==> src/rtl/mixer_frame_scheduler_pkg.sv <==
// Shared types, widths and result scaling for the mixer frame scheduler.
// Optional feature macro: MIXER_SCHED_SAT_EN (saturate instead of wrap).
package mixer_sched_pkg;

    localparam int unsigned DATA_WIDTH   = 24;
    localparam int unsigned DOUT_W       = 16;
    localparam int unsigned MULT_W       = DOUT_W + DATA_WIDTH;
    localparam int unsigned MULT_LAT_DEF = 2;
    localparam int unsigned OVR_CNT_W    = 8;

    typedef enum logic [2:0] {
        IDLE,
        ISSUE_L,
        ISSUE_R,
        DRAIN,
        OUT
    } state_t;

    typedef logic signed [DATA_WIDTH-1:0] sample_t;
    typedef logic signed [DOUT_W-1:0]     osc_t;
    typedef logic signed [MULT_W-1:0]     prod_t;

    localparam sample_t SAMPLE_MAX = {1'b0, {(DATA_WIDTH-1){1'b1}}};
    localparam sample_t SAMPLE_MIN = {1'b1, {(DATA_WIDTH-1){1'b0}}};

    // Rescale a Q1.15 x sample product back to sample width (floor shift).
    function automatic sample_t sat_trunc(input prod_t p);
        prod_t s;
        s = p >>> (DOUT_W - 1);
`ifdef MIXER_SCHED_SAT_EN
        if (s > prod_t'(SAMPLE_MAX)) begin
            return SAMPLE_MAX;
        end
        if (s < prod_t'(SAMPLE_MIN)) begin
            return SAMPLE_MIN;
        end
        return s[DATA_WIDTH-1:0];
`else
        return s[DATA_WIDTH-1:0];
`endif
    endfunction

endpackage

==> src/rtl/mixer_frame_scheduler_if.sv <==
// Handshake/data bundle between upstream, the scheduler and downstream.
interface mixer_frame_scheduler_if;
    import mixer_sched_pkg::*;

    logic                 i_frame_tick;
    logic                 i_valid;
    logic                 o_ready;
    sample_t              i_signal_left;
    sample_t              i_signal_right;
    osc_t                 i_osc;
    logic                 o_osc_en;
    sample_t              o_converted_left;
    sample_t              o_converted_right;
    logic                 o_valid;
    logic                 i_ready;
    logic [OVR_CNT_W-1:0] o_overrun_cnt;

    modport master (
        output i_frame_tick, i_valid, i_signal_left, i_signal_right, i_osc, i_ready,
        input  o_ready, o_osc_en, o_converted_left, o_converted_right, o_valid, o_overrun_cnt
    );

    modport slave (
        input  i_frame_tick, i_valid, i_signal_left, i_signal_right, i_osc, i_ready,
        output o_ready, o_osc_en, o_converted_left, o_converted_right, o_valid, o_overrun_cnt
    );

endinterface

==> src/rtl/mixer_frame_scheduler_mult_pipe.sv <==
// Shared signed multiplier, MULT_LAT register stages, channel tag alongside.
module mixer_mult_pipe
    import mixer_sched_pkg::*;
#(
    parameter int unsigned MULT_LAT = MULT_LAT_DEF
) (
    input  logic    clk,
    input  logic    rst_n,
    input  logic    in_valid,
    input  logic    in_tag,
    input  osc_t    in_a,
    input  sample_t in_b,
    output logic    out_valid,
    output logic    out_tag,
    output prod_t   out_p
);

    prod_t p_q [MULT_LAT];
    prod_t p_d [MULT_LAT];
    logic  v_q [MULT_LAT];
    logic  v_d [MULT_LAT];
    logic  t_q [MULT_LAT];
    logic  t_d [MULT_LAT];

    // Stage 0 takes the fresh product; later stages shift the previous one.
    always_comb begin
        p_d[0] = prod_t'(in_a) * prod_t'(in_b);
        v_d[0] = in_valid;
        t_d[0] = in_tag;
        for (int unsigned i = 1; i < MULT_LAT; i++) begin
            p_d[i] = p_q[i-1];
            v_d[i] = v_q[i-1];
            t_d[i] = t_q[i-1];
        end
    end

    // Pipeline registers, cleared on reset so no stale product survives.
    always_ff @(posedge clk or negedge rst_n) begin
        if (!rst_n) begin
            for (int unsigned i = 0; i < MULT_LAT; i++) begin
                p_q[i] <= '0;
                v_q[i] <= 1'b0;
                t_q[i] <= 1'b0;
            end
        end else begin
            for (int unsigned i = 0; i < MULT_LAT; i++) begin
                p_q[i] <= p_d[i];
                v_q[i] <= v_d[i];
                t_q[i] <= t_d[i];
            end
        end
    end

    assign out_valid = v_q[MULT_LAT-1];
    assign out_tag   = t_q[MULT_LAT-1];
    assign out_p     = p_q[MULT_LAT-1];

endmodule

==> src/rtl/mixer_frame_scheduler.sv <==
// Per-frame mixing scheduler: one shared multiplier, left then right.
// Optional feature macro: MIXER_SCHED_SAT_EN (see package).
module mixer_frame_scheduler
    import mixer_sched_pkg::*;
#(
    parameter int unsigned MULT_LAT = MULT_LAT_DEF
) (
    input  logic                    mclk,
    input  logic                    reset,
    mixer_frame_scheduler_if.slave  bus
);

    localparam int unsigned CNT_W = $clog2(MULT_LAT + 1);

    state_t               state_q, state_d;
    logic [CNT_W-1:0]     cnt_q, cnt_d;
    sample_t              left_q, left_d, right_q, right_d;
    osc_t                 osc_q, osc_d;
    sample_t              hold_l_q, hold_l_d;
    sample_t              out_l_q, out_l_d, out_r_q, out_r_d;
    logic                 valid_q, valid_d;
    logic                 osc_en_q, osc_en_d;
    logic [OVR_CNT_W-1:0] ovr_q, ovr_d;

    logic    ready, accept, overrun;
    logic    m_valid, m_tag, p_valid, p_tag;
    sample_t m_b;
    prod_t   p_out;

    mixer_mult_pipe #(.MULT_LAT(MULT_LAT)) u_mult (
        .clk       (mclk),
        .rst_n     (reset),
        .in_valid  (m_valid),
        .in_tag    (m_tag),
        .in_a      (osc_q),
        .in_b      (m_b),
        .out_valid (p_valid),
        .out_tag   (p_tag),
        .out_p     (p_out)
    );

    // Handshake, capture, overrun accounting and frame sequencing.
    always_comb begin
        ready    = (state_q == IDLE) && !valid_q;
        accept   = bus.i_frame_tick && bus.i_valid && ready;
        overrun  = bus.i_frame_tick && bus.i_valid && !ready;
        state_d  = state_q;
        cnt_d    = cnt_q;
        left_d   = left_q;
        right_d  = right_q;
        osc_d    = osc_q;
        hold_l_d = hold_l_q;
        out_l_d  = out_l_q;
        out_r_d  = out_r_q;
        valid_d  = valid_q;
        osc_en_d = bus.i_frame_tick;
        ovr_d    = ovr_q;
        m_valid  = 1'b0;
        m_tag    = 1'b0;
        m_b      = left_q;

        if (accept) begin
            left_d  = bus.i_signal_left;
            right_d = bus.i_signal_right;
            osc_d   = bus.i_osc;
        end
        if (overrun && (ovr_q != '1)) begin
            ovr_d = ovr_q + OVR_CNT_W'(1);
        end
        if (p_valid && !p_tag) begin
            hold_l_d = sat_trunc(p_out);
        end

        case (state_q)
            IDLE: begin
                if (accept) begin
                    state_d = ISSUE_L;
                end
            end
            ISSUE_L: begin
                m_valid = 1'b1;
                state_d = ISSUE_R;
            end
            ISSUE_R: begin
                m_valid = 1'b1;
                m_tag   = 1'b1;
                m_b     = right_q;
                cnt_d   = '0;
                state_d = DRAIN;
            end
            DRAIN: begin
                // Right product leaves the pipe in the final drain cycle, so it
                // is taken straight from the pipe while left comes from its hold.
                if (cnt_q == CNT_W'(MULT_LAT - 1)) begin
                    out_l_d = hold_l_q;
                    out_r_d = sat_trunc(p_out);
                    valid_d = 1'b1;
                    state_d = OUT;
                end else begin
                    cnt_d = cnt_q + CNT_W'(1);
                end
            end
            OUT: begin
                if (bus.i_ready) begin
                    valid_d = 1'b0;
                    state_d = IDLE;
                end
            end
            default: state_d = IDLE;
        endcase
    end

    // State and datapath registers.
    always_ff @(posedge mclk or negedge reset) begin
        if (!reset) begin
            state_q  <= IDLE;
            cnt_q    <= '0;
            left_q   <= '0;
            right_q  <= '0;
            osc_q    <= '0;
            hold_l_q <= '0;
            out_l_q  <= '0;
            out_r_q  <= '0;
            valid_q  <= 1'b0;
            osc_en_q <= 1'b0;
            ovr_q    <= '0;
        end else begin
            state_q  <= state_d;
            cnt_q    <= cnt_d;
            left_q   <= left_d;
            right_q  <= right_d;
            osc_q    <= osc_d;
            hold_l_q <= hold_l_d;
            out_l_q  <= out_l_d;
            out_r_q  <= out_r_d;
            valid_q  <= valid_d;
            osc_en_q <= osc_en_d;
            ovr_q    <= ovr_d;
        end
    end

    assign bus.o_ready           = ready;
    assign bus.o_valid           = valid_q;
    assign bus.o_osc_en          = osc_en_q;
    assign bus.o_converted_left  = out_l_q;
    assign bus.o_converted_right = out_r_q;
    assign bus.o_overrun_cnt     = ovr_q;

endmodule

==> src/flat_wrapper.sv <==
// flat-port wrapper written by rule: the top's interface ports become plain ports
module mixer_frame_scheduler_flat import mixer_sched_pkg::*;
#(
    parameter int unsigned MULT_LAT = MULT_LAT_DEF
)
  (mclk, reset, bus_i_frame_tick, bus_i_valid, bus_i_signal_left, bus_i_signal_right, bus_i_osc, bus_i_ready, bus_o_ready, bus_o_osc_en, bus_o_converted_left, bus_o_converted_right, bus_o_valid, bus_o_overrun_cnt);
  mixer_frame_scheduler_if bus_i ();
  input  logic mclk;
  input  logic reset;
  input wire logic [$bits(bus_i.i_frame_tick)-1:0] bus_i_frame_tick;
  input wire logic [$bits(bus_i.i_valid)-1:0] bus_i_valid;
  input wire logic [$bits(bus_i.i_signal_left)-1:0] bus_i_signal_left;
  input wire logic [$bits(bus_i.i_signal_right)-1:0] bus_i_signal_right;
  input wire logic [$bits(bus_i.i_osc)-1:0] bus_i_osc;
  input wire logic [$bits(bus_i.i_ready)-1:0] bus_i_ready;
  output wire logic [$bits(bus_i.o_ready)-1:0] bus_o_ready;
  output wire logic [$bits(bus_i.o_osc_en)-1:0] bus_o_osc_en;
  output wire logic [$bits(bus_i.o_converted_left)-1:0] bus_o_converted_left;
  output wire logic [$bits(bus_i.o_converted_right)-1:0] bus_o_converted_right;
  output wire logic [$bits(bus_i.o_valid)-1:0] bus_o_valid;
  output wire logic [$bits(bus_i.o_overrun_cnt)-1:0] bus_o_overrun_cnt;
  assign bus_i.i_frame_tick = bus_i_frame_tick;
  assign bus_i.i_valid = bus_i_valid;
  assign bus_i.i_signal_left = bus_i_signal_left;
  assign bus_i.i_signal_right = bus_i_signal_right;
  assign bus_i.i_osc = bus_i_osc;
  assign bus_i.i_ready = bus_i_ready;
  assign bus_o_ready = bus_i.o_ready;
  assign bus_o_osc_en = bus_i.o_osc_en;
  assign bus_o_converted_left = bus_i.o_converted_left;
  assign bus_o_converted_right = bus_i.o_converted_right;
  assign bus_o_valid = bus_i.o_valid;
  assign bus_o_overrun_cnt = bus_i.o_overrun_cnt;
  mixer_frame_scheduler #(.MULT_LAT(MULT_LAT)) u_core (.mclk(mclk), .reset(reset), .bus(bus_i));
endmodule
==> config.mk <==
export PLATFORM = ihp-sg13g2
export DESIGN_NAME = mixer_frame_scheduler_flat
export DESIGN_NICKNAME = d
export VERILOG_FILES = /design/src/rtl/mixer_frame_scheduler_pkg.sv /design/src/rtl/mixer_frame_scheduler_if.sv /design/src/rtl/mixer_frame_scheduler_mult_pipe.sv /design/src/rtl/mixer_frame_scheduler.sv /design/src/flat_wrapper.sv
export SDC_FILE = /design/constraint.sdc
export NUM_CORES = 1
export LEC_CHECK = 0
export BUFFER_PORTS_ARGS = -buffer_cell sg13g2_buf_2
export CAP_MARGIN = 30
export CORE_ASPECT_RATIO = 1.2
export CORE_MARGIN = 35
export CORE_UTILIZATION = 25
export DETAILED_ROUTE_END_ITERATION = 8
export GPL_ROUTABILITY_DRIVEN = 0
export SLEW_MARGIN = 15
export SYNTH_ARGS = -nofsm -noshare
export SYNTH_HDL_FRONTEND = slang
export SYNTH_SLANG_ARGS = --single-unit
==> constraint.sdc <==
create_clock -name mclk -period 6.1 [get_ports mclk]
set_input_delay 0.915 -clock mclk [delete_from_list [all_inputs] [get_ports mclk]]
set_output_delay 0.915 -clock mclk [all_outputs]
set_load 0.03 [all_outputs]
==> results of run 1 <==
==> per-stage QoR <==
stage                     hold slack, ns  worst slack, ns  instances  area, sq um  utilization
final                              0.190            0.530       3895        49200        0.258
after global routing               0.192         0.000410       3895        49200        0.258
after CTS                          0.175            0.420       3887        49100        0.258
after detailed placement           0.184            0.444       3851        47500        0.250
after global placement             0.184            0.541       3851        47500        0.250
after floorplan                    0.184             1.72       3816        48000            -
==> cells in the mapped netlist, drive strengths merged, types with 78 or more instances <==
| master | n | area share |
|---|---|---|
| mux2 | 145 | 0.055 |
| a21o | 124 | 0.033 |
| a21oi | 322 | 0.063 |
| dfrbpq | 203 | 0.21 |
| nor2 | 247 | 0.037 |
| xor2 | 176 | 0.053 |
| and2 | 144 | 0.027 |
| nand2b | 78 | 0.015 |
| xnor2 | 549 | 0.17 |
| or2 | 85 | 0.016 |
| nand3 | 126 | 0.024 |
| o21ai | 345 | 0.065 |
| buf | 354 | 0.074 |
| nand2 | 532 | 0.080 |
==> registers in the layout, summed over array words and instances (netlist names), 2 cells and up <==
register,count
u_core.right_q,24
u_core.osc_q,16
u_core.u_mult.out_p,24
u_core.bus.o_overrun_cnt,8
u_core.bus.o_converted_right,24
u_core.hold_l_q,24
u_core.u_mult.p_d,24
u_core.bus.o_converted_left,24
u_core.left_q,24
u_core.state_q,3
u_core.cnt_q,2
==> cells by family (layout without fill, tap and decap cells) <==
kind of cell	after synthesis	count (layout)	synth area share
compound gates	891	891	0.187
xor+xnor	725	725	0.219
buf+inv	420	499	0.0820
flops	203	203	0.207
mux	146	146	0.0556
simple gates	1431	1431	0.249
==> repair_timing <==
| action | 4_1_cts | 5_1_grt |
|---|---|---|
| gates resized for setup | 0 | 2 |
| setup buffers | 0 | 8 |
| setup endpoints to repair | 0 | 2 |
| hold buffers | 0 | 0 |
==> area by class of cell <==
type | instances | area (sq um)
Clock buffer | 34 | 1520
Clock inverter | 2 | 10.9
Fill cell | 13200 | 141000
Inverter | 66 | 374
Multi-Input combinational cell | 3193 | 34100
Sequential cell | 203 | 9940
Timing Repair Buffer | 397 | 3170
==> critical path: cells and delay by family, from the launching register on <==
kind / cells / cell delay, ns
buf+inv: 3 / 0.45
xor+xnor: 4 / 0.65
simple gates: 10 / 1.71
flops: 1 / 0.26
compound gates: 18 / 2.35
==> metal layers <==
metal / share of wire / wire (um) / vias up
Metal3: 0.45 / 52300 / 985
Metal2: 0.48 / 56100 / 11700
Metal1: - / - / 13000
Metal4: 0.072 / 8480 / 20
Metal5: 0.0012 / 146 / -
==> worst min path at each step <==
stage / startpoint / endpoint / depth (start not counted) / slack (ns)
final: u_core.u_mult.p_d[36] / u_core.u_mult.out_p[36] / 0 / 0.19
after global routing: u_core.u_mult.p_d[34] / u_core.u_mult.out_p[34] / 0 / 0.19
after CTS: u_core.u_mult.p_d[34] / u_core.u_mult.out_p[34] / 0 / 0.18
after detailed placement: u_core.u_mult.p_d[36] / u_core.u_mult.out_p[36] / 0 / 0.18
after global placement: u_core.u_mult.p_d[37] / u_core.u_mult.out_p[37] / 0 / 0.18
after floorplan: u_core.u_mult.p_d[15] / u_core.u_mult.out_p[15] / 0 / 0.18
==> impl_metrics.env, run 1 <==
export IMPL_outcome="completed"
export IMPL_layout_common_cells="sg13g2_xnor2_1 (549), sg13g2_nand2_1 (530), sg13g2_o21ai_1 (345), sg13g2_a21oi_1 (306), sg13g2_buf_1 (250)"
export IMPL_timing_critical_path_fanout_max=8
export IMPL_grt_start_max_net_pins=9
export IMPL_setup_worst_path_start="u_core.state_q[1]"
export IMPL_worst_setup_path_end_kind="flip-flop"
export IMPL_synth_sequential_area_ratio=0.207
export IMPL_initialDrtViolationCount=1720
export IMPL_hpwlAfterDp_um=97800
export IMPL_fin_skew_ns=0.0224
export IMPL_fmax_mhz=180
export IMPL_use_metal4=0.00342
export IMPL_synth_lib_cells_used_distinct=40
export IMPL_antenna_diode_count=0
export IMPL_final_layout_size_suffix_gt1_frac=0.0544
export IMPL_clk_pin_slew_ns=0.03
export IMPL_global_route_wire_length_before_repair_um=172000
export IMPL_htree_levels=2
export IMPL_synthesis_yosys_warnings=1
export IMPL_tritoncts_num_buffers=31
export IMPL_initial_core_util=0.252
export IMPL_grt_total_ovfl=0
export IMPL_synth_flop_cell="sg13g2_dfrbpq_1"
export IMPL_grt_metal2_usage=0.134
export IMPL_worst_ep_required_time_ns=6.25
export IMPL_io_pins=128
export IMPL_avgSynthCellArea_sq_um=12.6
export IMPL_global_route_usage_metal3=0.0916
export IMPL_global_route_hottest_layer="Metal2"
export IMPL_dominant_cell_type_by_count_on_the_critical_path="sg13g2_o21ai_1"
export IMPL_drv_slew=0
export IMPL_routed_via_density=6.61
export IMPL_cts_sink_count=203
export IMPL_syn_nets=3885
export IMPL_final_setup_tns_ns=0
export IMPL_maxCapViolations=0
export IMPL_grt_setup_unrepaired="false"
export IMPL_aggregate_routed_wire_length_um=117000
export IMPL_ff2ff_path_depth=35
export IMPL_final_min_clock_period_ns=5.57
export IMPL_fp_row_count=126
export IMPL_floorplan_core_area_sq_mm=0.190
export IMPL_holdCritPathClass="flip-flop to flip-flop"
export IMPL_maxSlewHeadroom=0.384
export IMPL_ys_seq_elements=203
export IMPL_hold_viol_final=0
export IMPL_category_of_the_most_critical_setup_path="flip-flop to flip-flop"
export IMPL_setup_violation_total_in_the_final_timing_report=0
export IMPL_root_buffer="sg13g2_buf_16"
export IMPL_drtPass1Iterations=5
export IMPL_global_route_usage_total=0.0563
export IMPL_maximum_single_stage_delay_on_the_critical_path_ns=0.42
export IMPL_via_count=25800
export IMPL_clk_insertion_delay_late_ns=0.28
export IMPL_timing_reg2reg_setup_slack_ns=0.53
export IMPL_drt_drc_violations_left=0
export IMPL_clk_path_buf_depth=3
export IMPL_post_drt_wl_per_cell_um=30.0
export IMPL_worst_r2r_endpoint="u_core.u_mult.p_d[37]"
export IMPL_cp_endpoint="u_core.u_mult.p_d[37]"
export IMPL_slowest_stage="sg13g2_nor2_1"
export IMPL_cp_arrival_ns=5.72
export IMPL_syn_area_sq_mm=0.0480
export IMPL_worst_slew_pin_slew_ns=1.54
export IMPL_antenna_found_initial=1
export IMPL_design_final_nets=3961
export IMPL_layout_area_overhead_vs_synth_pct=2.37
export IMPL_fanout_violations=0
export IMPL_die_height_um=550
export IMPL_design_die_area_sq_mm=0.259
export IMPL_syn_instance_count=3816
export IMPL_grt_pass1_vias=24000
export IMPL_detail_route_antenna_nets=0
export IMPL_layout_cells_most_common="sg13g2_xnor2_1"
export IMPL_startpoint_type="flip-flop"
export IMPL_tritoncts="done"
export IMPL_timing_final_crit_share=0.913
export IMPL_tapCellCount=0
export IMPL_reg2reg_from="u_core.state_q[1]"
export IMPL_die_width_um=470
export IMPL_io_buffers=127
Power of run 1 is left out: the tool's default activity adds up to more than one toggle a clock period on the data nets, which glitch-free logic cannot reach.
==> run 2, diff against run 1 <==
--- a/config.mk
+++ b/config.mk
@@ -5,6 +5,7 @@
 export SDC_FILE = /design/constraint.sdc
 export NUM_CORES = 1
 export LEC_CHECK = 0
+export ABC_AREA = 1
 export BUFFER_PORTS_ARGS = -buffer_cell sg13g2_buf_2
 export CAP_MARGIN = 30
 export CORE_ASPECT_RATIO = 1.2
==> run 2 against run 1 <==
  * Final area is 10% lower
  * Cell count is 7.2% lower
  * Critical path depth is 1 higher
  * Maximum frequency is 16% higher
  * Sequential share of layout area is 2.3 points higher
  * Routed wire length is 26% lower
  * Critical path type unchanged
  * Highest routed layer unchanged
==> impl_metrics.env, run 2 <==
export IMPL_worst_slew_pin_slew_ns=0.494
export IMPL_layout_common_cells="sg13g2_nand2_1 (587), sg13g2_nor2_1 (419), sg13g2_xor2_1 (415), sg13g2_xnor2_1 (278), sg13g2_inv_1 (262)"
export IMPL_layout_area_overhead_vs_synth_pct=5.96
export IMPL_pre_cts_slack_ns=1.28
export IMPL_global_route_wire_length_before_repair_um=133000
export IMPL_grt_pass1_vias=20500
export IMPL_synth_flop_cell="sg13g2_dfrbpq_1"
export IMPL_comb_power_share=0.033
export IMPL_initialDrtViolationCount=852
export IMPL_floorplan_core_area_sq_mm=0.165
export IMPL_most_frequent_cell_after_synthesis="sg13g2_nand2_1"
export IMPL_critical_path_top_delay_family="simple AND/OR/NAND/NOR gates"
export IMPL_p_total_mw=3.09
export IMPL_worst_ep_required_time_ns=6.24
export IMPL_power_internal_mw=2.58
export IMPL_synth_sequential_area_ratio=0.239
export IMPL_tapCellCount=0
export IMPL_post_place_cells=3579
export IMPL_maxCapViolations=0
export IMPL_ys_seq_elements=203
export IMPL_netlist_top_cells_area="sg13g2_dfrbpq_1 (24%), sg13g2_xor2_1 (14%), sg13g2_nand2_1 (10%), sg13g2_xnor2_1 (9.7%), sg13g2_nor2_1 (7.3%)"
export IMPL_power_sequential_fraction=0.572
export IMPL_clk_path_buf_depth=3
export IMPL_power_density_over_the_cells_mw_per_mm2=70.0
export IMPL_die_height_um=517
export IMPL_htree_levels=2
export IMPL_worst_setup_path_end_kind="flip-flop"
export IMPL_tritoncts="done"
export IMPL_post_cts_hold_buffer_count=0
export IMPL_startpoint_type="flip-flop"
export IMPL_fin_skew_ns=0.0269
export IMPL_maxSlewHeadroom=0.803
export IMPL_wl_metal3_um=35000
export IMPL_synth_lib_cells_used_distinct=34
export IMPL_syn_area_sq_mm=0.0417
export IMPL_fp_row_count=117
export IMPL_cts_sink_count=203
export IMPL_post_cts_repair_setup_buffers=0
export IMPL_layout_cells_most_common="sg13g2_nand2_1"
export IMPL_root_buffer="sg13g2_buf_16"
export IMPL_outcome="completed"
export IMPL_route_metal4_wl_um=2480
export IMPL_maximum_single_stage_delay_on_the_critical_path_ns=0.30
export IMPL_setup_ws_ns=1.29
export IMPL_tritoncts_num_buffers=31
export IMPL_final_cells=3614
export IMPL_cellLeakagePower_nw=7700
export IMPL_synth_top_cell_area_share=0.239
export IMPL_final_setup_tns_ns=0
export IMPL_design_final_nets=3681
export IMPL_cp_arrival_ns=4.95
export IMPL_yosys_area_top_type="sg13g2_dfrbpq_1"
export IMPL_category_of_the_most_critical_setup_path="flip-flop to flip-flop"
export IMPL_global_route_usage_total=0.0481
export IMPL_crit_buf_inv=5
export IMPL_grt_setup_unrepaired="false"
export IMPL_grt_total_ovfl=0
export IMPL_dominant_cell_type_by_count_on_the_critical_path="sg13g2_nand2_2"
export IMPL_post_route_cell_area_sq_mm=0.0441
export IMPL_io_buffers=127
export IMPL_synthesis_yosys_warnings=1
export IMPL_netSwitchingFraction=0.162
export IMPL_die_width_um=443
export IMPL_antenna_diode_count=0
export IMPL_p_switching_mw=0.501
export IMPL_syn_nets=3494
export IMPL_power_frac_clock=0.395
export IMPL_ys_top_cells_by_count="sg13g2_nand2_1 (587), sg13g2_nor2_1 (419), sg13g2_xor2_1 (415), sg13g2_xnor2_1 (278), sg13g2_inv_1 (261)"
export IMPL_fanout_violations=0
export IMPL_postPlaceCellArea_sq_mm=0.0426
export IMPL_via_count=20800
export IMPL_worst_hold_slack_ns=0.170
export IMPL_clk_pin_slew_ns=0.03
export IMPL_antenna_found_initial=0
export IMPL_timing_critical_path_fanout_max=8
export IMPL_setup_violation_total_in_the_final_timing_report=0
export IMPL_detail_route_antenna_nets=0
export IMPL_final_layout_size_suffix_gt1_frac=0.0924
export IMPL_io_pins=128
export IMPL_irDropWorstVdd_mv=3.03
export IMPL_post_cts_resized=0
export IMPL_fmax_mhz=208
export IMPL_drtPass1Iterations=5
export IMPL_clk_insertion_delay_late_ns=0.28
export IMPL_holdCritPathClass="flip-flop to flip-flop"
export IMPL_syn_instance_count=3425
export IMPL_initial_core_util=0.253
export IMPL_design_die_area_sq_mm=0.229
export IMPL_avgSynthCellArea_sq_um=12.2
export IMPL_timing_final_crit_share=0.789
export IMPL_hold_viol_final=0
export IMPL_drv_slew=0
export IMPL_layout_core_utilization=0.268
export IMPL_aggregate_routed_wire_length_um=86800
export IMPL_routed_via_density=5.77
export IMPL_drt_drc_violations_left=0
export IMPL_hpwlAfterDp_um=75100
export IMPL_grt_start_max_net_pins=9
export IMPL_post_drt_wl_per_cell_um=24.0
export IMPL_final_min_clock_period_ns=4.81
export IMPL_drt_metal2_wl_um=49300
export IMPL_slowest_stage="sg13g2_o21ai_1"
==> run 2: power groups by stage <==
stage	Clock (mW)	Sequential (mW)	Combinational (mW)
2_1_floorplan	0	1.80	0.0187
3_3_place_gp	0	1.78	0.106
3_5_place_dp	0	1.78	0.107
4_1_cts	1.23	1.77	0.107
5_1_grt	1.29	1.77	0.114
6_report	1.22	1.77	0.102
==> run 2: metal layers <==
metal	part of all wire	track usage
Metal4	0.029	0.00105
Metal3	0.40	0.0724
Metal2	0.57	0.124
Metal5	0.00014	0
==> run 2: worst reg2reg max path: cells and delay by family (launching register included) <==
family / cells / stage delay [ns]
buf+inv: 5 / 1.07
flops: 1 / 0.21
compound gates: 3 / 0.63
simple gates: 20 / 1.52
xor+xnor: 8 / 1.27
==> run 2: cells by family (layout without fill, tap and decap cells) <==
| logic type | after synthesis | count (layout) | share of synthesized area |
|---|---|---|---|
| AO/OA/AOI/OAI | 433 | 433 | 0.106 |
| XOR/XNOR | 693 | 693 | 0.242 |
| buffers and inverters | 410 | 599 | 0.0709 |
| flip-flops | 203 | 203 | 0.239 |
| multiplexers | 56 | 56 | 0.0244 |
| AND/OR/NAND/NOR | 1630 | 1630 | 0.319 |
==> run 2: path summary, 6_finish.rpt <==
check / startpoint / endpoint / slack [ns] / depth (start not counted)
max: u_core.state_q[2] / u_core.u_mult.p_d[37] / 1.29 / 36
min: u_core.u_mult.p_d[24] / u_core.u_mult.out_p[24] / 0.17 / 0
max reg2reg: u_core.state_q[2] / u_core.u_mult.p_d[37] / 1.29 / 36
min reg2reg: u_core.u_mult.p_d[24] / u_core.u_mult.out_p[24] / 0.17 / 0
max in group asynchronous: reset / u_core.left_q[12] / 3.93 / 6
min in group asynchronous: reset / u_core.u_mult.p_d[19] / 0.90 / 1
==> run 2: layout make-up <==
class,count,area [sq um]
clock buffer,33,1500
sequential,203,9940
clock inverter,2,16.3
inverter,289,1700
fill,11500,121000
timing repair buffer,275,2230
multi-input combinational,2812,28800
Note: power is estimated with default switching activity, not from simulation.
